$ cat src/rtl/hazard_ctrl_unit.sv
// Hazard/stall controller for the 5-stage MIPS pipe: load-use and mult/div
// interlocks, data-memory freeze with timeout, branch flush, stall counter.
module hazard_ctrl_unit #(
    parameter int REG_AW    = 5,
    parameter int MD_CYCLES = 32,
    parameter int MEM_TO    = 64,
    parameter int PERF_W    = 32
) (
    input  logic              clk,
    input  logic              rst_n,
    input  logic [REG_AW-1:0] rs_id,
    input  logic [REG_AW-1:0] rt_id,
    input  logic              rs_used_id,
    input  logic              rt_used_id,
    input  logic              md_id,
    input  logic              mfhilo_id,
    input  logic              dm_ren_ex,
    input  logic [REG_AW-1:0] rt_ex,
    input  logic              md_start_ex,
    input  logic              branch_taken_ex,
    input  logic              dm_req_mem,
    input  logic              dm_ack,
    input  logic              perf_clr,
    output logic              pc_hold,
    output logic              if_id_hold,
    output logic              id_ex_hold,
    output logic              ex_mem_hold,
    output logic              if_id_clr,
    output logic              id_ex_clr,
    output logic              mem_wb_clr,
    output logic              md_busy,
    output logic              mem_err,
    output logic [PERF_W-1:0] stall_cnt
);

    localparam int MD_W = $clog2(MD_CYCLES + 1);
    localparam int WC_W = $clog2(MEM_TO + 1);

    typedef enum logic {M_IDLE, M_WAIT} mstate_t;

    logic [MD_W-1:0]   r_md_cnt;
    logic              r_md_busy;
    mstate_t           r_state;
    logic [WC_W-1:0]   r_wcnt;
    logic              r_mem_err;
    logic [PERF_W-1:0] r_stall_cnt;

    logic              w_lu_haz;
    logic              w_md_haz;
    logic              w_mem_stall;
    logic [WC_W-1:0]   w_wcnt_inc;

    assign w_lu_haz = dm_ren_ex && (rt_ex != '0) &&
                      ((rs_used_id && (rs_id == rt_ex)) || (rt_used_id && (rt_id == rt_ex)));
    assign w_md_haz    = (r_md_busy || md_start_ex) && (md_id || mfhilo_id);
    assign w_mem_stall = dm_req_mem && !dm_ack;

    // A frozen EX keeps any taken branch on its inputs, so it is acted on once the freeze ends.
    always_comb begin
        pc_hold     = 1'b0;
        if_id_hold  = 1'b0;
        id_ex_hold  = 1'b0;
        ex_mem_hold = 1'b0;
        if_id_clr   = 1'b0;
        id_ex_clr   = 1'b0;
        mem_wb_clr  = 1'b0;
        if (w_mem_stall) begin
            pc_hold     = 1'b1;
            if_id_hold  = 1'b1;
            id_ex_hold  = 1'b1;
            ex_mem_hold = 1'b1;
            mem_wb_clr  = 1'b1;
        end else if (branch_taken_ex) begin
            if_id_clr = 1'b1;
            id_ex_clr = 1'b1;
        end else if (w_lu_haz || w_md_haz) begin
            pc_hold    = 1'b1;
            if_id_hold = 1'b1;
            id_ex_clr  = 1'b1;
        end
    end

    // The start is not accepted while the pipe is frozen; EX keeps presenting it.
    always_ff @(posedge clk or negedge rst_n) begin
        if (!rst_n) begin
            r_md_cnt  <= '0;
            r_md_busy <= 1'b0;
        end else if (md_start_ex && !w_mem_stall) begin
            r_md_cnt  <= MD_W'(MD_CYCLES);
            r_md_busy <= 1'b1;
        end else if (r_md_cnt != '0) begin
            r_md_cnt  <= r_md_cnt - MD_W'(1);
            r_md_busy <= (r_md_cnt != MD_W'(1));
        end
    end

    assign w_wcnt_inc = (r_wcnt == WC_W'(MEM_TO)) ? r_wcnt : r_wcnt + WC_W'(1);

    always_ff @(posedge clk or negedge rst_n) begin
        if (!rst_n) begin
            r_state   <= M_IDLE;
            r_wcnt    <= '0;
            r_mem_err <= 1'b0;
        end else begin
            if (w_mem_stall && (w_wcnt_inc == WC_W'(MEM_TO)))
                r_mem_err <= 1'b1;
            case (r_state)
                M_IDLE: begin
                    if (w_mem_stall) begin
                        r_state <= M_WAIT;
                        r_wcnt  <= w_wcnt_inc;
                    end
                end
                M_WAIT: begin
                    if (dm_ack || !dm_req_mem) begin
                        r_state <= M_IDLE;
                        r_wcnt  <= '0;
                    end else begin
                        r_wcnt <= w_wcnt_inc;
                    end
                end
                default: begin
                    r_state <= M_IDLE;
                    r_wcnt  <= '0;
                end
            endcase
        end
    end

    always_ff @(posedge clk or negedge rst_n) begin
        if (!rst_n)
            r_stall_cnt <= '0;
        else if (perf_clr)
            r_stall_cnt <= '0;
        else if (pc_hold && (r_stall_cnt != '1))
            r_stall_cnt <= r_stall_cnt + PERF_W'(1);
    end

    assign md_busy   = r_md_busy;
    assign mem_err   = r_mem_err;
    assign stall_cnt = r_stall_cnt;

endmodule

$ cat config.mk
export PLATFORM = asap7
export DESIGN_NAME = hazard_ctrl_unit
export DESIGN_NICKNAME = d
export VERILOG_FILES = /design/src/rtl/hazard_ctrl_unit.sv
export SDC_FILE = /design/constraint.sdc
export NUM_CORES = 1
export LEC_CHECK = 0
export ABC_AREA = 1
export BUFFER_PORTS_ARGS = -buffer_cell BUFx3_ASAP7_75t_R
export CAP_MARGIN = 10
export CORE_ASPECT_RATIO = 0.7
export CORE_MARGIN = 1
export CORE_UTILIZATION = 58
export CORNER = TC
export DETAILED_ROUTE_END_ITERATION = 10
export GPL_ROUTABILITY_DRIVEN = 0
export PLACE_DENSITY = 0.93
export SYNTH_ARGS = -nofsm -noshare
export SYNTH_HDL_FRONTEND = slang
export SYNTH_SLANG_ARGS = --single-unit
$ cat constraint.sdc
# times in ps, capacitances in fF
create_clock -name clk -period 380 [get_ports clk]
set_input_delay 57 -clock clk [delete_from_list [all_inputs] [get_ports clk]]
set_output_delay 57 -clock clk [all_outputs]
set_load 0.5 [all_outputs]
$ cat asap7_excerpts/config.mk
# From asap7/config.mk (excerpt)
# A value set with ?= is a default, which the design's own settings replace.
export DONT_USE_CELLS          = *x1p*_ASAP7* *xp*_ASAP7*
export DONT_USE_CELLS          += SDF* ICG*
export PLACE_DENSITY ?= 0.60
export MIN_ROUTING_LAYER       ?= M2
export MIN_CLK_ROUTING_LAYER   ?= M4
export MAX_ROUTING_LAYER       ?= M7
$ cat asap7_excerpts/tech.lef
# From asap7/lef/asap7_tech_1x_201209.lef (excerpt)
LAYER M1
  TYPE ROUTING ;
  DIRECTION VERTICAL ;
  PITCH 0.036 ;
  WIDTH 0.018 ;
END M1
LAYER M2
  TYPE ROUTING ;
  DIRECTION HORIZONTAL ;
  WIDTH 0.018 ;
  PITCH 0.045 0.036 ;
END M2
LAYER M3
  TYPE ROUTING ;
  DIRECTION VERTICAL ;
  PITCH 0.036 ;
  WIDTH 0.018 ;
END M3
LAYER M4
  TYPE ROUTING ;
  DIRECTION HORIZONTAL ;
  PITCH 0.048 ;
  WIDTH 0.024 ;
END M4
LAYER M5
  TYPE ROUTING ;
  DIRECTION VERTICAL ;
  PITCH 0.048 ;
  WIDTH 0.024 ;
END M5
LAYER M6
  TYPE ROUTING ;
  DIRECTION HORIZONTAL ;
  PITCH 0.064 ;
  WIDTH 0.032 ;
END M6
LAYER M7
  TYPE ROUTING ;
  DIRECTION VERTICAL ;
  PITCH 0.064 ;
  WIDTH 0.032 ;
  TYPE ROUTING ;
  DIRECTION VERTICAL ;
END M7
# From asap7/lef/asap7sc7p5t_28_R_1x_220121a.lef (excerpt)
SITE asap7sc7p5t
  CLASS CORE ;
  SIZE 0.054 BY 0.270 ;
END asap7sc7p5t
$ cat asap7_excerpts/setRC.tcl
# From asap7/setRC.tcl (excerpt)
# kohm/um and fF/um, for estimates until the routed wires are extracted.
set_layer_rc -layer M2 -resistance 4.62311E-02 -capacitance 1.84542E-01
set_layer_rc -layer M3 -resistance 3.63251E-02 -capacitance 1.53955E-01
set_layer_rc -layer M4 -resistance 2.03083E-02 -capacitance 1.89434E-01
set_layer_rc -layer M5 -resistance 1.93005E-02 -capacitance 1.71593E-01
set_layer_rc -layer M6 -resistance 1.18619E-02 -capacitance 1.76146E-01
set_layer_rc -layer M7 -resistance 1.25311E-02 -capacitance 1.47030E-01
set_wire_rc -signal -resistance 3.23151E-02 -capacitance 1.73323E-01
set_wire_rc -clock -resistance 5.13971E-02 -capacitance 1.44549E-01
$ cat asap7_excerpts/cells.lib
/* Excerpt of the cell library that the flow read, with its values unchanged. Cells: for some kinds
   of gate, the type with the most total area after synthesis (run 1). It also covers part of the
   worst setup path after synthesis (run 1). Some of that path's arcs have their delay table, with
   only the index points near the path's slews and loads. Where several tables fit an arc's edges,
   the slowest sets its delay; tables that set no delay on this path are left out. Units and nominal
   conditions, the same in each file, are given once. Everything else is left out. */
/* asap7/lib/NLDM/asap7sc7p5t_AO_RVT_TT_nldm_211120.lib.gz */
library (asap7sc7p5t_AO_RVT_TT_nldm_211120) {
  delay_model : table_lookup;
  capacitive_load_unit (1,ff);
  leakage_power_unit : "1pW";
  time_unit : "1ps";
  voltage_unit : "1V";
  input_threshold_pct_fall : 50;
  input_threshold_pct_rise : 50;
  nom_temperature : 25;
  nom_voltage : 0.7;
  output_threshold_pct_fall : 50;
  output_threshold_pct_rise : 50;
  slew_lower_threshold_pct_fall : 10;
  slew_lower_threshold_pct_rise : 10;
  slew_upper_threshold_pct_fall : 90;
  slew_upper_threshold_pct_rise : 90;
  operating_conditions (PVT_0P7V_25C) {
    process : 1;
    temperature : 25;
    voltage : 0.7;
  }
  lu_table_template (delay_template_7x7_x1) {
    variable_1 : input_net_transition;
    variable_2 : total_output_net_capacitance;
  }
  cell (AOI21x1_ASAP7_75t_R) {
    area : 0.11664;
    pin (Y) {
      direction : output;
      function : "(!A1 * !B) + (!A2 * !B)";
      max_capacitance : 23.04;
      timing () {
        related_pin : "B";
        timing_sense : negative_unate;
        timing_type : combinational;
        when : "(A1 * !A2)";
        cell_rise (delay_template_7x7_x1) {
          index_1 ("5, 10, 20, 40");
          index_2 ("1.44, 2.88, 5.76");
          values ( \
            "13.1697, 18.8431, 30.0584", \
            "14.7002, 20.4118, 31.6265", \
            "17.9231, 23.5692, 34.8207", \
            "23.2923, 30.0869, 41.5055" \
          );
        }
      }
    }
    pin (A1) {
      direction : input;
      capacitance : 1.11252;
    }
    pin (A2) {
      direction : input;
      capacitance : 0.963289;
    }
    pin (B) {
      direction : input;
      capacitance : 1.13437;
    }
  }
}
/* asap7/lib/NLDM/asap7sc7p5t_INVBUF_RVT_TT_nldm_220122.lib.gz */
library (asap7sc7p5t_INVBUF_RVT_TT_nldm_211120) {
  lu_table_template (delay_template_7x7_x1) {
    variable_1 : input_net_transition;
    variable_2 : total_output_net_capacitance;
  }
  cell (BUFx2_ASAP7_75t_R) {
    area : 0.0729;
    pin (Y) {
      direction : output;
      function : "A";
      max_capacitance : 92.16;
      timing () {
        related_pin : "A";
        timing_sense : positive_unate;
        timing_type : combinational;
        cell_rise (delay_template_7x7_x1) {
          index_1 ("10, 20, 40");
          index_2 ("5.76, 11.52");
          values ( \
            "28.3809, 39.8884", \
            "31.5351, 43.0399", \
            "37.1229, 48.6769" \
          );
        }
      }
    }
    pin (A) {
      direction : input;
      capacitance : 0.534279;
    }
  }
}
/* asap7/lib/NLDM/asap7sc7p5t_SEQ_RVT_TT_nldm_220123.lib */
library (asap7sc7p5t_SEQ_RVT_TT_nldm_220123) {
  lu_table_template (delay_template_7x7) {
    variable_1 : input_net_transition;
    variable_2 : total_output_net_capacitance;
  }
  cell (DFFASRHQNx1_ASAP7_75t_R) {
    area : 0.37908;
    leakage_power () {
      value : 288.555;
    }
    pin (QN) {
      direction : output;
      function : "IQN";
      max_capacitance : 46.08;
      timing () {
        related_pin : "CLK";
        timing_sense : non_unate;
        timing_type : rising_edge;
        cell_rise (delay_template_7x7) {
          index_1 ("5, 10, 20");
          index_2 ("1.44, 2.88, 5.76");
          values ( \
            "56.4726, 65.0016, 79.1087", \
            "58.1956, 66.7304, 80.8384", \
            "61.5683, 70.0939, 84.197" \
          );
        }
      }
    }
    pin (CLK) {
      direction : input;
      capacitance : 0.462899;
    }
    pin (D) {
      direction : input;
      capacitance : 0.561679;
    }
    pin (RESETN) {
      direction : input;
      capacitance : 0.73979;
    }
    pin (SETN) {
      direction : input;
      capacitance : 1.07945;
    }
    ff (IQN,IQNN) {
      clear : "!SETN";
      clocked_on : "CLK";
      next_state : "!D";
      preset : "!RESETN";
    }
  }
}
/* asap7/lib/NLDM/asap7sc7p5t_SIMPLE_RVT_TT_nldm_211120.lib.gz */
library (asap7sc7p5t_SIMPLE_RVT_TT_nldm_211120) {
  lu_table_template (delay_template_7x7_x1) {
    variable_1 : input_net_transition;
    variable_2 : total_output_net_capacitance;
  }
  cell (NAND2x1_ASAP7_75t_R) {
    area : 0.08748;
    leakage_power () {
      value : 91.2355;
    }
    pin (Y) {
      direction : output;
      function : "(!A) + (!B)";
      max_capacitance : 46.08;
    }
    pin (A) {
      direction : input;
      capacitance : 0.990183;
    }
    pin (B) {
      direction : input;
      capacitance : 0.990331;
    }
  }
  cell (NAND2x2_ASAP7_75t_R) {
    area : 0.1458;
    pin (Y) {
      direction : output;
      function : "(!A) + (!B)";
      max_capacitance : 92.16;
      timing () {
        related_pin : "A";
        timing_sense : negative_unate;
        timing_type : combinational;
        cell_rise (delay_template_7x7_x1) {
          index_1 ("20, 40, 80");
          index_2 ("2.88, 5.76");
          values ( \
            "18.69, 24.5359", \
            "25.2834, 32.0861", \
            "34.6813, 43.8463" \
          );
        }
      }
    }
    pin (A) {
      direction : input;
      capacitance : 1.92205;
    }
    pin (B) {
      direction : input;
      capacitance : 2.03952;
    }
  }
  cell (NOR2x1_ASAP7_75t_R) {
    area : 0.08748;
    leakage_power () {
      value : 82.0628;
    }
    pin (Y) {
      direction : output;
      function : "(!A * !B)";
      max_capacitance : 46.08;
    }
    pin (A) {
      direction : input;
      capacitance : 1.00136;
    }
    pin (B) {
      direction : input;
      capacitance : 1.01718;
    }
  }
  cell (NOR2x2_ASAP7_75t_R) {
    area : 0.1458;
    pin (Y) {
      direction : output;
      function : "(!A * !B)";
      max_capacitance : 92.16;
      timing () {
        related_pin : "B";
        timing_sense : negative_unate;
        timing_type : combinational;
        cell_fall (delay_template_7x7_x1) {
          index_1 ("20, 40");
          index_2 ("1.44, 2.88, 5.76, 11.52");
          values ( \
            "11.8038, 14.945, 20.0166, 29.4381", \
            "15.4181, 19.7415, 26.3428, 36.6075" \
          );
        }
      }
    }
    pin (A) {
      direction : input;
      capacitance : 1.93079;
    }
    pin (B) {
      direction : input;
      capacitance : 2.05083;
    }
  }
}
* Cells and area after synthesis (run 1), for the excerpt's cell types
** Instances and area
- DFFASRHQNx1 :: number 48, area 18.196 µm²
- NAND2x1 :: number 60, area 5.249 µm²
- NOR2x1 :: number 53, area 4.636 µm²
- AOI21x1 :: number 23, area 2.683 µm²
- BUFx2 :: number 14, area 1.021 µm²
- NAND2x2 :: number 3, area 0.437 µm²
- NOR2x2 :: number 3, area 0.437 µm²
- types not in the excerpt (23) :: number 237, area 22.686 µm²
- total :: number 441, area 55.346 µm²

* Cell delays on the worst setup path before layout (run 1)
Ideal clock, no wire load.
** Start of the path
- Kind :: flip-flop to flip-flop
- Launch clock arrival :: 0.0 ps
** Arcs
- DFFASRHQNx1 :: pins CLK -> QN, edge in and out rise -> rise, slew at the input 0.0 ps, fanout 3, load capacitance 3.59 fF, cell delay 66.8 ps, output arrival 66.8 ps
- NOR2x2 :: pins A -> Y, edge in and out rise -> fall, slew at the input 45.3 ps, fanout 5, load capacitance 5.69 fF, cell delay 29.1 ps, output arrival 95.9 ps
- NAND2x2 :: pins A -> Y, edge in and out fall -> rise, slew at the input 31.7 ps, fanout 3, load capacitance 3.62 fF, cell delay 24.2 ps, output arrival 120.1 ps
- NOR2x2 :: pins B -> Y, edge in and out rise -> fall, slew at the input 27.3 ps, fanout 5, load capacitance 5.00 fF, cell delay 20.8 ps, output arrival 140.9 ps
- NAND3x2 :: pins A -> Y, edge in and out fall -> rise, slew at the input 24.3 ps, fanout 5, load capacitance 5.78 fF, cell delay 26.1 ps, output arrival 167.0 ps
- NOR2x2 :: pins B -> Y, edge in and out rise -> fall, slew at the input 39.0 ps, fanout 4, load capacitance 5.05 fF, cell delay 24.4 ps, output arrival 191.4 ps
- NAND2x2 :: pins B -> Y, edge in and out fall -> rise, slew at the input 27.3 ps, fanout 4, load capacitance 3.48 fF, cell delay 20.4 ps, output arrival 211.8 ps
- NOR2x1 :: pins B -> Y, edge in and out rise -> fall, slew at the input 23.3 ps, fanout 2, load capacitance 1.75 fF, cell delay 16.8 ps, output arrival 228.5 ps
- AOI21x1 :: pins B -> Y, edge in and out fall -> rise, slew at the input 19.4 ps, fanout 3, load capacitance 1.79 fF, cell delay 19.1 ps, output arrival 247.6 ps
- BUFx2 :: pins A -> Y, edge in and out rise -> rise, slew at the input 24.9 ps, fanout 10, load capacitance 9.89 fF, cell delay 41.2 ps, output arrival 288.8 ps
- NAND2x1 :: pins B -> Y, edge in and out rise -> fall, slew at the input 46.8 ps, fanout 1, load capacitance 0.96 fF, cell delay 14.9 ps, output arrival 303.7 ps
- AOI21x1 :: pins A2 -> Y, edge in and out fall -> rise, slew at the input 17.6 ps, fanout 1, load capacitance 0.56 fF, cell delay 12.8 ps, output arrival 316.5 ps
** End of the path
- Arrival :: 316.5 ps
- Required time :: 351.5 ps
- Path slack :: 35.0 ps

==> impl_metrics.prom, run 1 <==
# TYPE chip_impl_metric gauge
chip_impl_metric{name="relSlewSlack",unit="%"} 41.29
chip_impl_metric{name="routed_via_density",unit=""} 6.709
chip_impl_info{name="unrepaired_setup_endpoints_after_global_routing",value="false"} 1
chip_impl_info{name="min-delay-path-class",value="primary input to async pin"} 1
chip_impl_metric{name="drive_above_1_share",unit="%"} 24.05
chip_impl_metric{name="power.density",unit="nW/µm²"} 4729
chip_impl_metric{name="global_route_wire_length_before_repair",unit="µm"} 1751
chip_impl_metric{name="antennaDiodeCount",unit=""} 0
chip_impl_metric{name="area_delta_synth_final",unit="%"} 17.47
chip_impl_info{name="end_kind",value="register"} 1
chip_impl_metric{name="final_max_slew_viol_count",unit=""} 0
chip_impl_metric{name="initial_core_util",unit="%"} 60.88
chip_impl_metric{name="nFillCells",unit=""} 424
chip_impl_metric{name="final-instance-count-excl-fill",unit=""} 611
chip_impl_metric{name="register_area",unit="µm²"} 18.20
chip_impl_metric{name="cts-buffers-inserted",unit=""} 5
chip_impl_metric{name="total_power_draw",unit="mW"} 0.3075
chip_impl_metric{name="post-route-period-util",unit="%"} 96.88
chip_impl_metric{name="timing.setup.tns",unit="ps"} 0
chip_impl_metric{name="cp_data_required_time",unit="ps"} 430
chip_impl_metric{name="grt.overflow.total",unit=""} 0
chip_impl_info{name="path_common_cell",value="NOR2x2_ASAP7_75t_R"} 1
chip_impl_metric{name="track_usage",unit="%"} 9.764
chip_impl_metric{name="multiInputGateArea",unit="µm²"} 32.06
chip_impl_metric{name="dr.first_iter.drc_count",unit=""} 56
chip_impl_info{name="worstPathCellList",value="NOR2x2, NAND2x2, NOR2x2, NAND3x2, NOR2x2, NAND2x2, NOR2x1, INVx1, OAI21x1, BUFx6f, NAND2x1, AOI21x1"} 1
chip_impl_metric{name="cp_slowest_stage_delay",unit="ps"} 77
chip_impl_metric{name="tritoncts_num_sinks",unit=""} 48
chip_impl_info{name="clk_root_buffer_cell",value="BUFx4_ASAP7_75t_R"} 1
chip_impl_metric{name="timing.critical_path.arrival",unit="ps"} 418
chip_impl_metric{name="crit_fanout",unit=""} 20
chip_impl_metric{name="final_hold_viol_count",unit=""} 0
chip_impl_info{name="outcome",value="completed"} 1
chip_impl_metric{name="finalWorstPathRequiredPeriod",unit="ps"} 368.2
chip_impl_info{name="critical-path-top-delay-family",value="simple AND/OR/NAND/NOR gates"} 1
chip_impl_metric{name="drt_first_pass_iters",unit=""} 3
chip_impl_metric{name="clk_pin_slew_worst_paths",unit="ps"} 27
chip_impl_metric{name="power_leakage",unit="nW"} 48.78
chip_impl_metric{name="cts.repair.resized",unit=""} 0
chip_impl_metric{name="fp.dieW",unit="µm"} 13.68
chip_impl_metric{name="placed_cells",unit=""} 603
chip_impl_info{name="setup.worst_path.start",value="stall_cnt[0]"} 1
chip_impl_metric{name="cts_setup_buffers",unit=""} 0
chip_impl_metric{name="syn_inst",unit=""} 441
chip_impl_metric{name="num_vias",unit=""} 4099
chip_impl_info{name="crit_slowest_cell",value="DFFASRHQNx1_ASAP7_75t_R"} 1
chip_impl_info{name="startpoint_type",value="register"} 1
chip_impl_info{name="reg2reg_from",value="stall_cnt[0]"} 1
chip_impl_metric{name="synthesis.area_per_instance",unit="µm²"} 0.1255
chip_impl_metric{name="ant_nets",unit=""} 0
chip_impl_metric{name="fin_skew",unit="ps"} 4.229
chip_impl_metric{name="floorplan.die_area",unit="µm²"} 139.1
chip_impl_metric{name="core",unit="µm²"} 90.91
chip_impl_metric{name="wl_m2",unit="µm"} 379
chip_impl_metric{name="via_count_of_the_first_global_routing_pass",unit=""} 3866
chip_impl_metric{name="vdd.ir_drop.worst",unit="µV"} 1724
chip_impl_metric{name="h-tree-depth",unit=""} 2
chip_impl_metric{name="chipHeight",unit="µm"} 10.17
chip_impl_metric{name="worstMarginPinSlew",unit="ps"} 187.9
chip_impl_info{name="criticalPathCategory",value="register to register"} 1
chip_impl_metric{name="clk-insertion-delay-late",unit="ps"} 58
chip_impl_metric{name="finalSetupViolations",unit=""} 0
chip_impl_metric{name="remaining_drc_errors",unit=""} 0
chip_impl_metric{name="ys_warn_count",unit=""} 1
chip_impl_metric{name="seq_area_frac_synth",unit="%"} 32.88
chip_impl_metric{name="cts_max_path_buffers",unit=""} 2
chip_impl_metric{name="m4WireLength",unit="µm"} 132
chip_impl_metric{name="netlist_area",unit="µm²"} 55.35
chip_impl_metric{name="hpwlAfterDp",unit="µm"} 852.6
chip_impl_metric{name="max-cap-violations",unit=""} 0
chip_impl_metric{name="pin_count_of_the_biggest_net_entering_global_routing",unit=""} 49
chip_impl_metric{name="post_drt_wl_per_cell",unit="µm"} 1.761
chip_impl_metric{name="m3WireLength",unit="µm"} 506
chip_impl_metric{name="synth_cell_types",unit=""} 30
chip_impl_metric{name="clock.fmax",unit="GHz"} 2.716
chip_impl_metric{name="nets",unit=""} 579
chip_impl_info{name="tritoncts",value="built"} 1
chip_impl_metric{name="boundaryPins",unit=""} 68
chip_impl_metric{name="cts_hold_buf",unit=""} 0
chip_impl_metric{name="std_cell_rows",unit=""} 29
chip_impl_metric{name="port_buffers",unit=""} 67
chip_impl_metric{name="timing.critical_path.buf_inv",unit=""} 2
chip_impl_metric{name="synth.ff_latch_count",unit=""} 48
chip_impl_metric{name="routed_wirelength",unit="µm"} 1076
## where the power goes
part / leakage, nW / total, mW / internal [mW] / switching, mW
sequential: 7.12 / 0.121 / 0.110 / 0.0113
clock: 0.972 / 0.0838 / 0.0379 / 0.0459
combinational: 40.7 / 0.103 / 0.0424 / 0.0600
## Yosys cell counts
cell	n	share of area, %
INVx1_ASAP7_75t_R	78	6.2
NAND2x1_ASAP7_75t_R	60	9.5
NOR2x1_ASAP7_75t_R	53	8.4
DFFASRHQNx1_ASAP7_75t_R	48	33
OAI21x1_ASAP7_75t_R	34	7.2
NAND3x1_ASAP7_75t_R	27	7.8
AOI21x1_ASAP7_75t_R	23	4.8
AND3x1_ASAP7_75t_R	22	3.5
AND2x2_ASAP7_75t_R	14	2.2
BUFx2_ASAP7_75t_R	14	1.8
AO21x1_ASAP7_75t_R	11	1.7
OA21x2_ASAP7_75t_R	10	1.8
XNOR2x2_ASAP7_75t_R	7	2.0
XOR2x2_ASAP7_75t_R	7	2.0
NOR3x1_ASAP7_75t_R	6	1.7
BUFx6f_ASAP7_75t_R	3	0.79
NAND2x2_ASAP7_75t_R	3	0.79
NOR2x2_ASAP7_75t_R	3	0.79
OA211x2_ASAP7_75t_R	3	0.63
OR3x1_ASAP7_75t_R	3	0.47
BUFx3_ASAP7_75t_R	2	0.32
OAI22x1_ASAP7_75t_R	2	0.53
AND5x1_ASAP7_75t_R	1	0.21
AO221x1_ASAP7_75t_R	1	0.26
AO22x1_ASAP7_75t_R	1	0.24
AO32x1_ASAP7_75t_R	1	0.21
AOI211x1_ASAP7_75t_R	1	0.32
NAND3x2_ASAP7_75t_R	1	0.53
OR4x1_ASAP7_75t_R	1	0.18
TIEHIx1_ASAP7_75t_R	1	0.079
## cell type report
type,count,share of cell area [%]
Timing Repair Buffer,76,10.32
Tie cell,48,3.229
Multi-Input combinational cell,295,49.32
Inverter,78,5.270
Sequential cell,48,27.99
Clock buffer,8,1.278
Tap cell,58,2.601
## logic make-up after synthesis
logic type	Yosys count	synth area share, %
buf+inv	97	9.115
compound gates	87	17.78
simple gates	194	36.09
other cells	1	0.07903
xor+xnor	14	4.057
flops	48	32.88
## worst reg2reg max path, stage delays in order (launching register included)
cell and delay, ps:
DFFASRHQNx1_ASAP7_75t_R 77, NOR2x2_ASAP7_75t_R 31, NAND2x2_ASAP7_75t_R 26, NOR2x2_ASAP7_75t_R 23
NAND3x2_ASAP7_75t_R 22, NOR2x2_ASAP7_75t_R 21, NAND2x2_ASAP7_75t_R 23, NOR2x1_ASAP7_75t_R 19
INVx1_ASAP7_75t_R 16, OAI21x1_ASAP7_75t_R 16, BUFx6f_ASAP7_75t_R 30, NAND2x1_ASAP7_75t_R 43
AOI21x1_ASAP7_75t_R 14
## flip-flops by register name, summed over array words and instances (netlist names)
signal / flops
r_state: 1
md_busy: 1
r_md_cnt: 6
mem_err: 1
stall_cnt: 32
r_wcnt: 7
## through the flow
stage / area, µm² / hold slack [ps] / setup slack [ps] / util [%]
floorplan: 57.40 / 35.84 / 35.03 / -
global placement: 64.18 / 56.72 / 31.07 / 70.60
detailed placement: 64.18 / 57.76 / 15.97 / 70.60
CTS: 65.01 / 18.14 / 20.48 / 71.52
global route: 65.01 / 17.40 / 4.344 / 71.52
finish: 65.01 / 14.46 / 11.85 / 71.52
## path summary, 6_finish.rpt
check,cells past startpoint,endpoint,slack (ps)
worst min register to register,1,r_md_cnt[5],57
worst max register to register,12,stall_cnt[11],12
worst max-delay path,12,stall_cnt[11],12
min in group clk,4,r_md_cnt[3],28
max in group asynchronous,1,stall_cnt[20],321
worst min-delay path,1,stall_cnt[4],14
## per-layer routing
metal	track usage (%)	share of wire (%)	vias to the layer above
M1	-	-	1560
M2	23.20	35	2161
M3	19.17	47	315
M4	2.608	12	63
M5	2.747	5.3	0
M6	0	0	0
M7	0	0	-
## placed cells by master, fill, tap and decap left out, types with 14 or more instances in the layout
master,synthesis,layout
AND2x2_ASAP7_75t_R,14,14
AND3x1_ASAP7_75t_R,22,22
AOI21x1_ASAP7_75t_R,23,23
BUFx3_ASAP7_75t_R,2,75
DFFASRHQNx1_ASAP7_75t_R,48,48
INVx1_ASAP7_75t_R,78,77
NAND2x1_ASAP7_75t_R,60,60
NAND3x1_ASAP7_75t_R,27,27
NOR2x1_ASAP7_75t_R,53,53
OAI21x1_ASAP7_75t_R,34,34
TIEHIx1_ASAP7_75t_R,1,48
Power figures use the tool's default switching activity.
==> inputs of run 2 (changes only) <==
--- a/config.mk
+++ b/config.mk
@@ -12,6 +12,7 @@
 export CORE_MARGIN = 1
 export CORE_UTILIZATION = 58
 export CORNER = TC
+export CTS_BUF_LIST = BUFx16f_ASAP7_75t_R
 export DETAILED_ROUTE_END_ITERATION = 10
 export GPL_ROUTABILITY_DRIVEN = 0
 export PLACE_DENSITY = 0.93
==> constraint.sdc (replaced) <==
# times in ps, capacitances in fF
create_clock -name clk -period 380 [get_ports clk]
set_input_delay 57 -clock clk [delete_from_list [all_inputs] [get_ports clk]]
set_output_delay 57 -clock clk [all_outputs]
set_load 10 [all_outputs]
==> impl_metrics.prom, run 2 (synthesis results as in run 1) <==
# TYPE chip_impl_metric gauge
chip_impl_info{name="outcome",value="completed"} 1
chip_impl_metric{name="place_ws",unit="ps"} 15.97
chip_impl_metric{name="drive_above_1_share",unit="%"} 23.69
chip_impl_metric{name="drt_first_pass_iters",unit=""} 4
chip_impl_metric{name="cts_hold_buf",unit=""} 0
chip_impl_metric{name="area_delta_synth_final",unit="%"} 19.12
chip_impl_metric{name="postLayoutSetupSlackWorst",unit="ps"} 14.39
chip_impl_metric{name="global_route_wire_length_before_repair",unit="µm"} 1797
chip_impl_info{name="crit_slowest_cell",value="DFFASRHQNx1_ASAP7_75t_R"} 1
chip_impl_info{name="tritoncts",value="built"} 1
chip_impl_metric{name="floorplan.die_area",unit="µm²"} 139.1
chip_impl_metric{name="timing.critical_path.arrival",unit="ps"} 398
chip_impl_metric{name="core",unit="µm²"} 90.91
chip_impl_metric{name="boundaryPins",unit=""} 68
chip_impl_metric{name="cts.repair.resized",unit=""} 0
chip_impl_metric{name="pin_count_of_the_biggest_net_entering_global_routing",unit=""} 49
chip_impl_metric{name="routed_via_density",unit=""} 6.782
chip_impl_metric{name="dr.first_iter.drc_count",unit=""} 79
chip_impl_metric{name="cts_setup_buffers",unit=""} 0
chip_impl_metric{name="cts-buffers-inserted",unit=""} 5
chip_impl_info{name="layout_commonest_cell",value="INVx1_ASAP7_75t_R"} 1
chip_impl_metric{name="total_power_draw",unit="mW"} 0.3925
chip_impl_metric{name="h-tree-depth",unit=""} 2
chip_impl_metric{name="power.density",unit="nW/µm²"} 5953
chip_impl_metric{name="power_leakage",unit="nW"} 50.47
chip_impl_metric{name="relSlewSlack",unit="%"} 45.58
chip_impl_metric{name="nFillCells",unit=""} 418
chip_impl_metric{name="track_usage",unit="%"} 10.09
chip_impl_info{name="clk_root_buffer_cell",value="BUFx16f_ASAP7_75t_R"} 1
chip_impl_metric{name="chipHeight",unit="µm"} 10.17
chip_impl_metric{name="final_core_utilization",unit="%"} 72.53
chip_impl_metric{name="final_max_slew_viol_count",unit=""} 0
chip_impl_metric{name="timing.setup.tns",unit="ps"} 0
chip_impl_info{name="unrepaired_setup_endpoints_after_global_routing",value="false"} 1
chip_impl_metric{name="initial_core_util",unit="%"} 60.88
chip_impl_metric{name="tritoncts_num_sinks",unit=""} 48
chip_impl_metric{name="clk-insertion-delay-late",unit="ps"} 42
chip_impl_metric{name="clk_pin_slew_worst_paths",unit="ps"} 11
chip_impl_metric{name="finalWorstPathRequiredPeriod",unit="ps"} 365.6
chip_impl_metric{name="nets",unit=""} 579
chip_impl_metric{name="num_vias",unit=""} 4144
chip_impl_info{name="critical-path-top-delay-family",value="simple AND/OR/NAND/NOR gates"} 1
chip_impl_metric{name="max-cap-violations",unit=""} 0
chip_impl_metric{name="vdd.ir_drop.worst",unit="µV"} 2886
chip_impl_metric{name="std_cell_rows",unit=""} 29
chip_impl_metric{name="cp_data_required_time",unit="ps"} 412
chip_impl_metric{name="cts_max_path_buffers",unit=""} 2
chip_impl_metric{name="crit_fanout",unit=""} 20
chip_impl_info{name="setup.worst_path.start",value="stall_cnt[0]"} 1
chip_impl_metric{name="timing.critical_path.buf_inv",unit=""} 2
chip_impl_metric{name="clock.fmax",unit="GHz"} 2.735
chip_impl_metric{name="worstMarginPinSlew",unit="ps"} 174.2
chip_impl_info{name="path_common_cell",value="NOR2x2_ASAP7_75t_R"} 1
chip_impl_metric{name="largest_reg_flops",unit=""} 32
chip_impl_metric{name="hpwlAfterDp",unit="µm"} 852.6
chip_impl_info{name="layout_common_cells",value="79 x INVx1_ASAP7_75t_R, 75 x BUFx3_ASAP7_75t_R, 60 x NAND2x1_ASAP7_75t_R, 53 x NOR2x1_ASAP7_75t_R"} 1
chip_impl_metric{name="via_count_of_the_first_global_routing_pass",unit=""} 3898
chip_impl_metric{name="antennaDiodeCount",unit=""} 0
chip_impl_metric{name="final_hold_viol_count",unit=""} 0
chip_impl_metric{name="post-route-period-util",unit="%"} 96.21
chip_impl_metric{name="port_buffers",unit=""} 67
chip_impl_metric{name="routed_wirelength",unit="µm"} 1103
chip_impl_metric{name="fp.dieW",unit="µm"} 13.68
chip_impl_metric{name="post_drt_wl_per_cell",unit="µm"} 1.805
chip_impl_info{name="criticalPathCategory",value="register to register"} 1
chip_impl_metric{name="ant_nets",unit=""} 0
chip_impl_info{name="reg2reg_from",value="stall_cnt[0]"} 1
chip_impl_info{name="min-delay-path-class",value="primary input to async pin"} 1
chip_impl_info{name="end_kind",value="register"} 1
chip_impl_metric{name="remaining_drc_errors",unit=""} 0
chip_impl_metric{name="grt.overflow.total",unit=""} 0
chip_impl_metric{name="fin_skew",unit="ps"} 3.469
chip_impl_info{name="startpoint_type",value="register"} 1
chip_impl_metric{name="finalSetupViolations",unit=""} 0
chip_impl_info{name="worstPathCellList",value="NOR2x2, NAND2x2, NOR2x2, NAND3x2, NOR2x2, NAND2x2, NOR2x1, INVx1, OAI21x1, BUFx6f, NAND2x1, AOI21x1"} 1
chip_impl_metric{name="cp_slowest_stage_delay",unit="ps"} 72
-- run 2: cell types whose count changed in the layout (fill, tap and decap cells not counted), sizes merged --
cell | before | now
BUF | 84 | 81
INV | 78 | 81
-- run 2: final cells by class --
type                       count  area (µm²)  share of cell area, %
multi-input combinational    295       32.06                  48.63
sequential                    48       18.20                  27.60
timing repair buffer          76       6.707                  10.17
inverter                      78       3.426                  5.197
tie                           48       2.100                  3.184
tap                           58       1.691                  2.565
clock buffer                   5       1.604                  2.433
clock inverter                 3      0.1458                 0.2211
-- run 2: power breakdown --
group	switching, mW	internal (mW)	total (mW)	leakage, nW
combinational	0.0775	0.0428	0.120	40.7
sequential	0.0114	0.111	0.123	7.12
clock	0.0570	0.0925	0.150	2.66
total	0.146	0.247	0.392	50.5
-- run 2: worst paths after layout --
kind | end | slack (ps) | depth (start not counted)
worst max register to register | stall_cnt[16] | 14 | 12
worst min register to register | r_md_cnt[5] | 58 | 1
worst min-delay path | stall_cnt[3] | 34 | 1
min in group clk | r_md_cnt[3] | 50 | 4
max in group asynchronous | r_wcnt[0] | 300 | 1
worst max-delay path | stall_cnt[16] | 14 | 12
-- run 2: per-stage QoR --
stage | instance area, µm² | hold WS [ps] | cells
detailed placement | 64.18 | 57.76 | 603
CTS | 65.93 | 38.19 | 611
global placement | 64.18 | 56.72 | 603
finish | 65.93 | 33.77 | 611
floorplan | 57.40 | 35.84 | 488
global route | 65.93 | 39.21 | 611
-- run 2: layer usage --
layer	global-route usage, %	routed length, µm
M2	23.44	371
M3	19.94	524
M4	2.842	148
M5	3.121	59
M6	0	0
M7	0	0
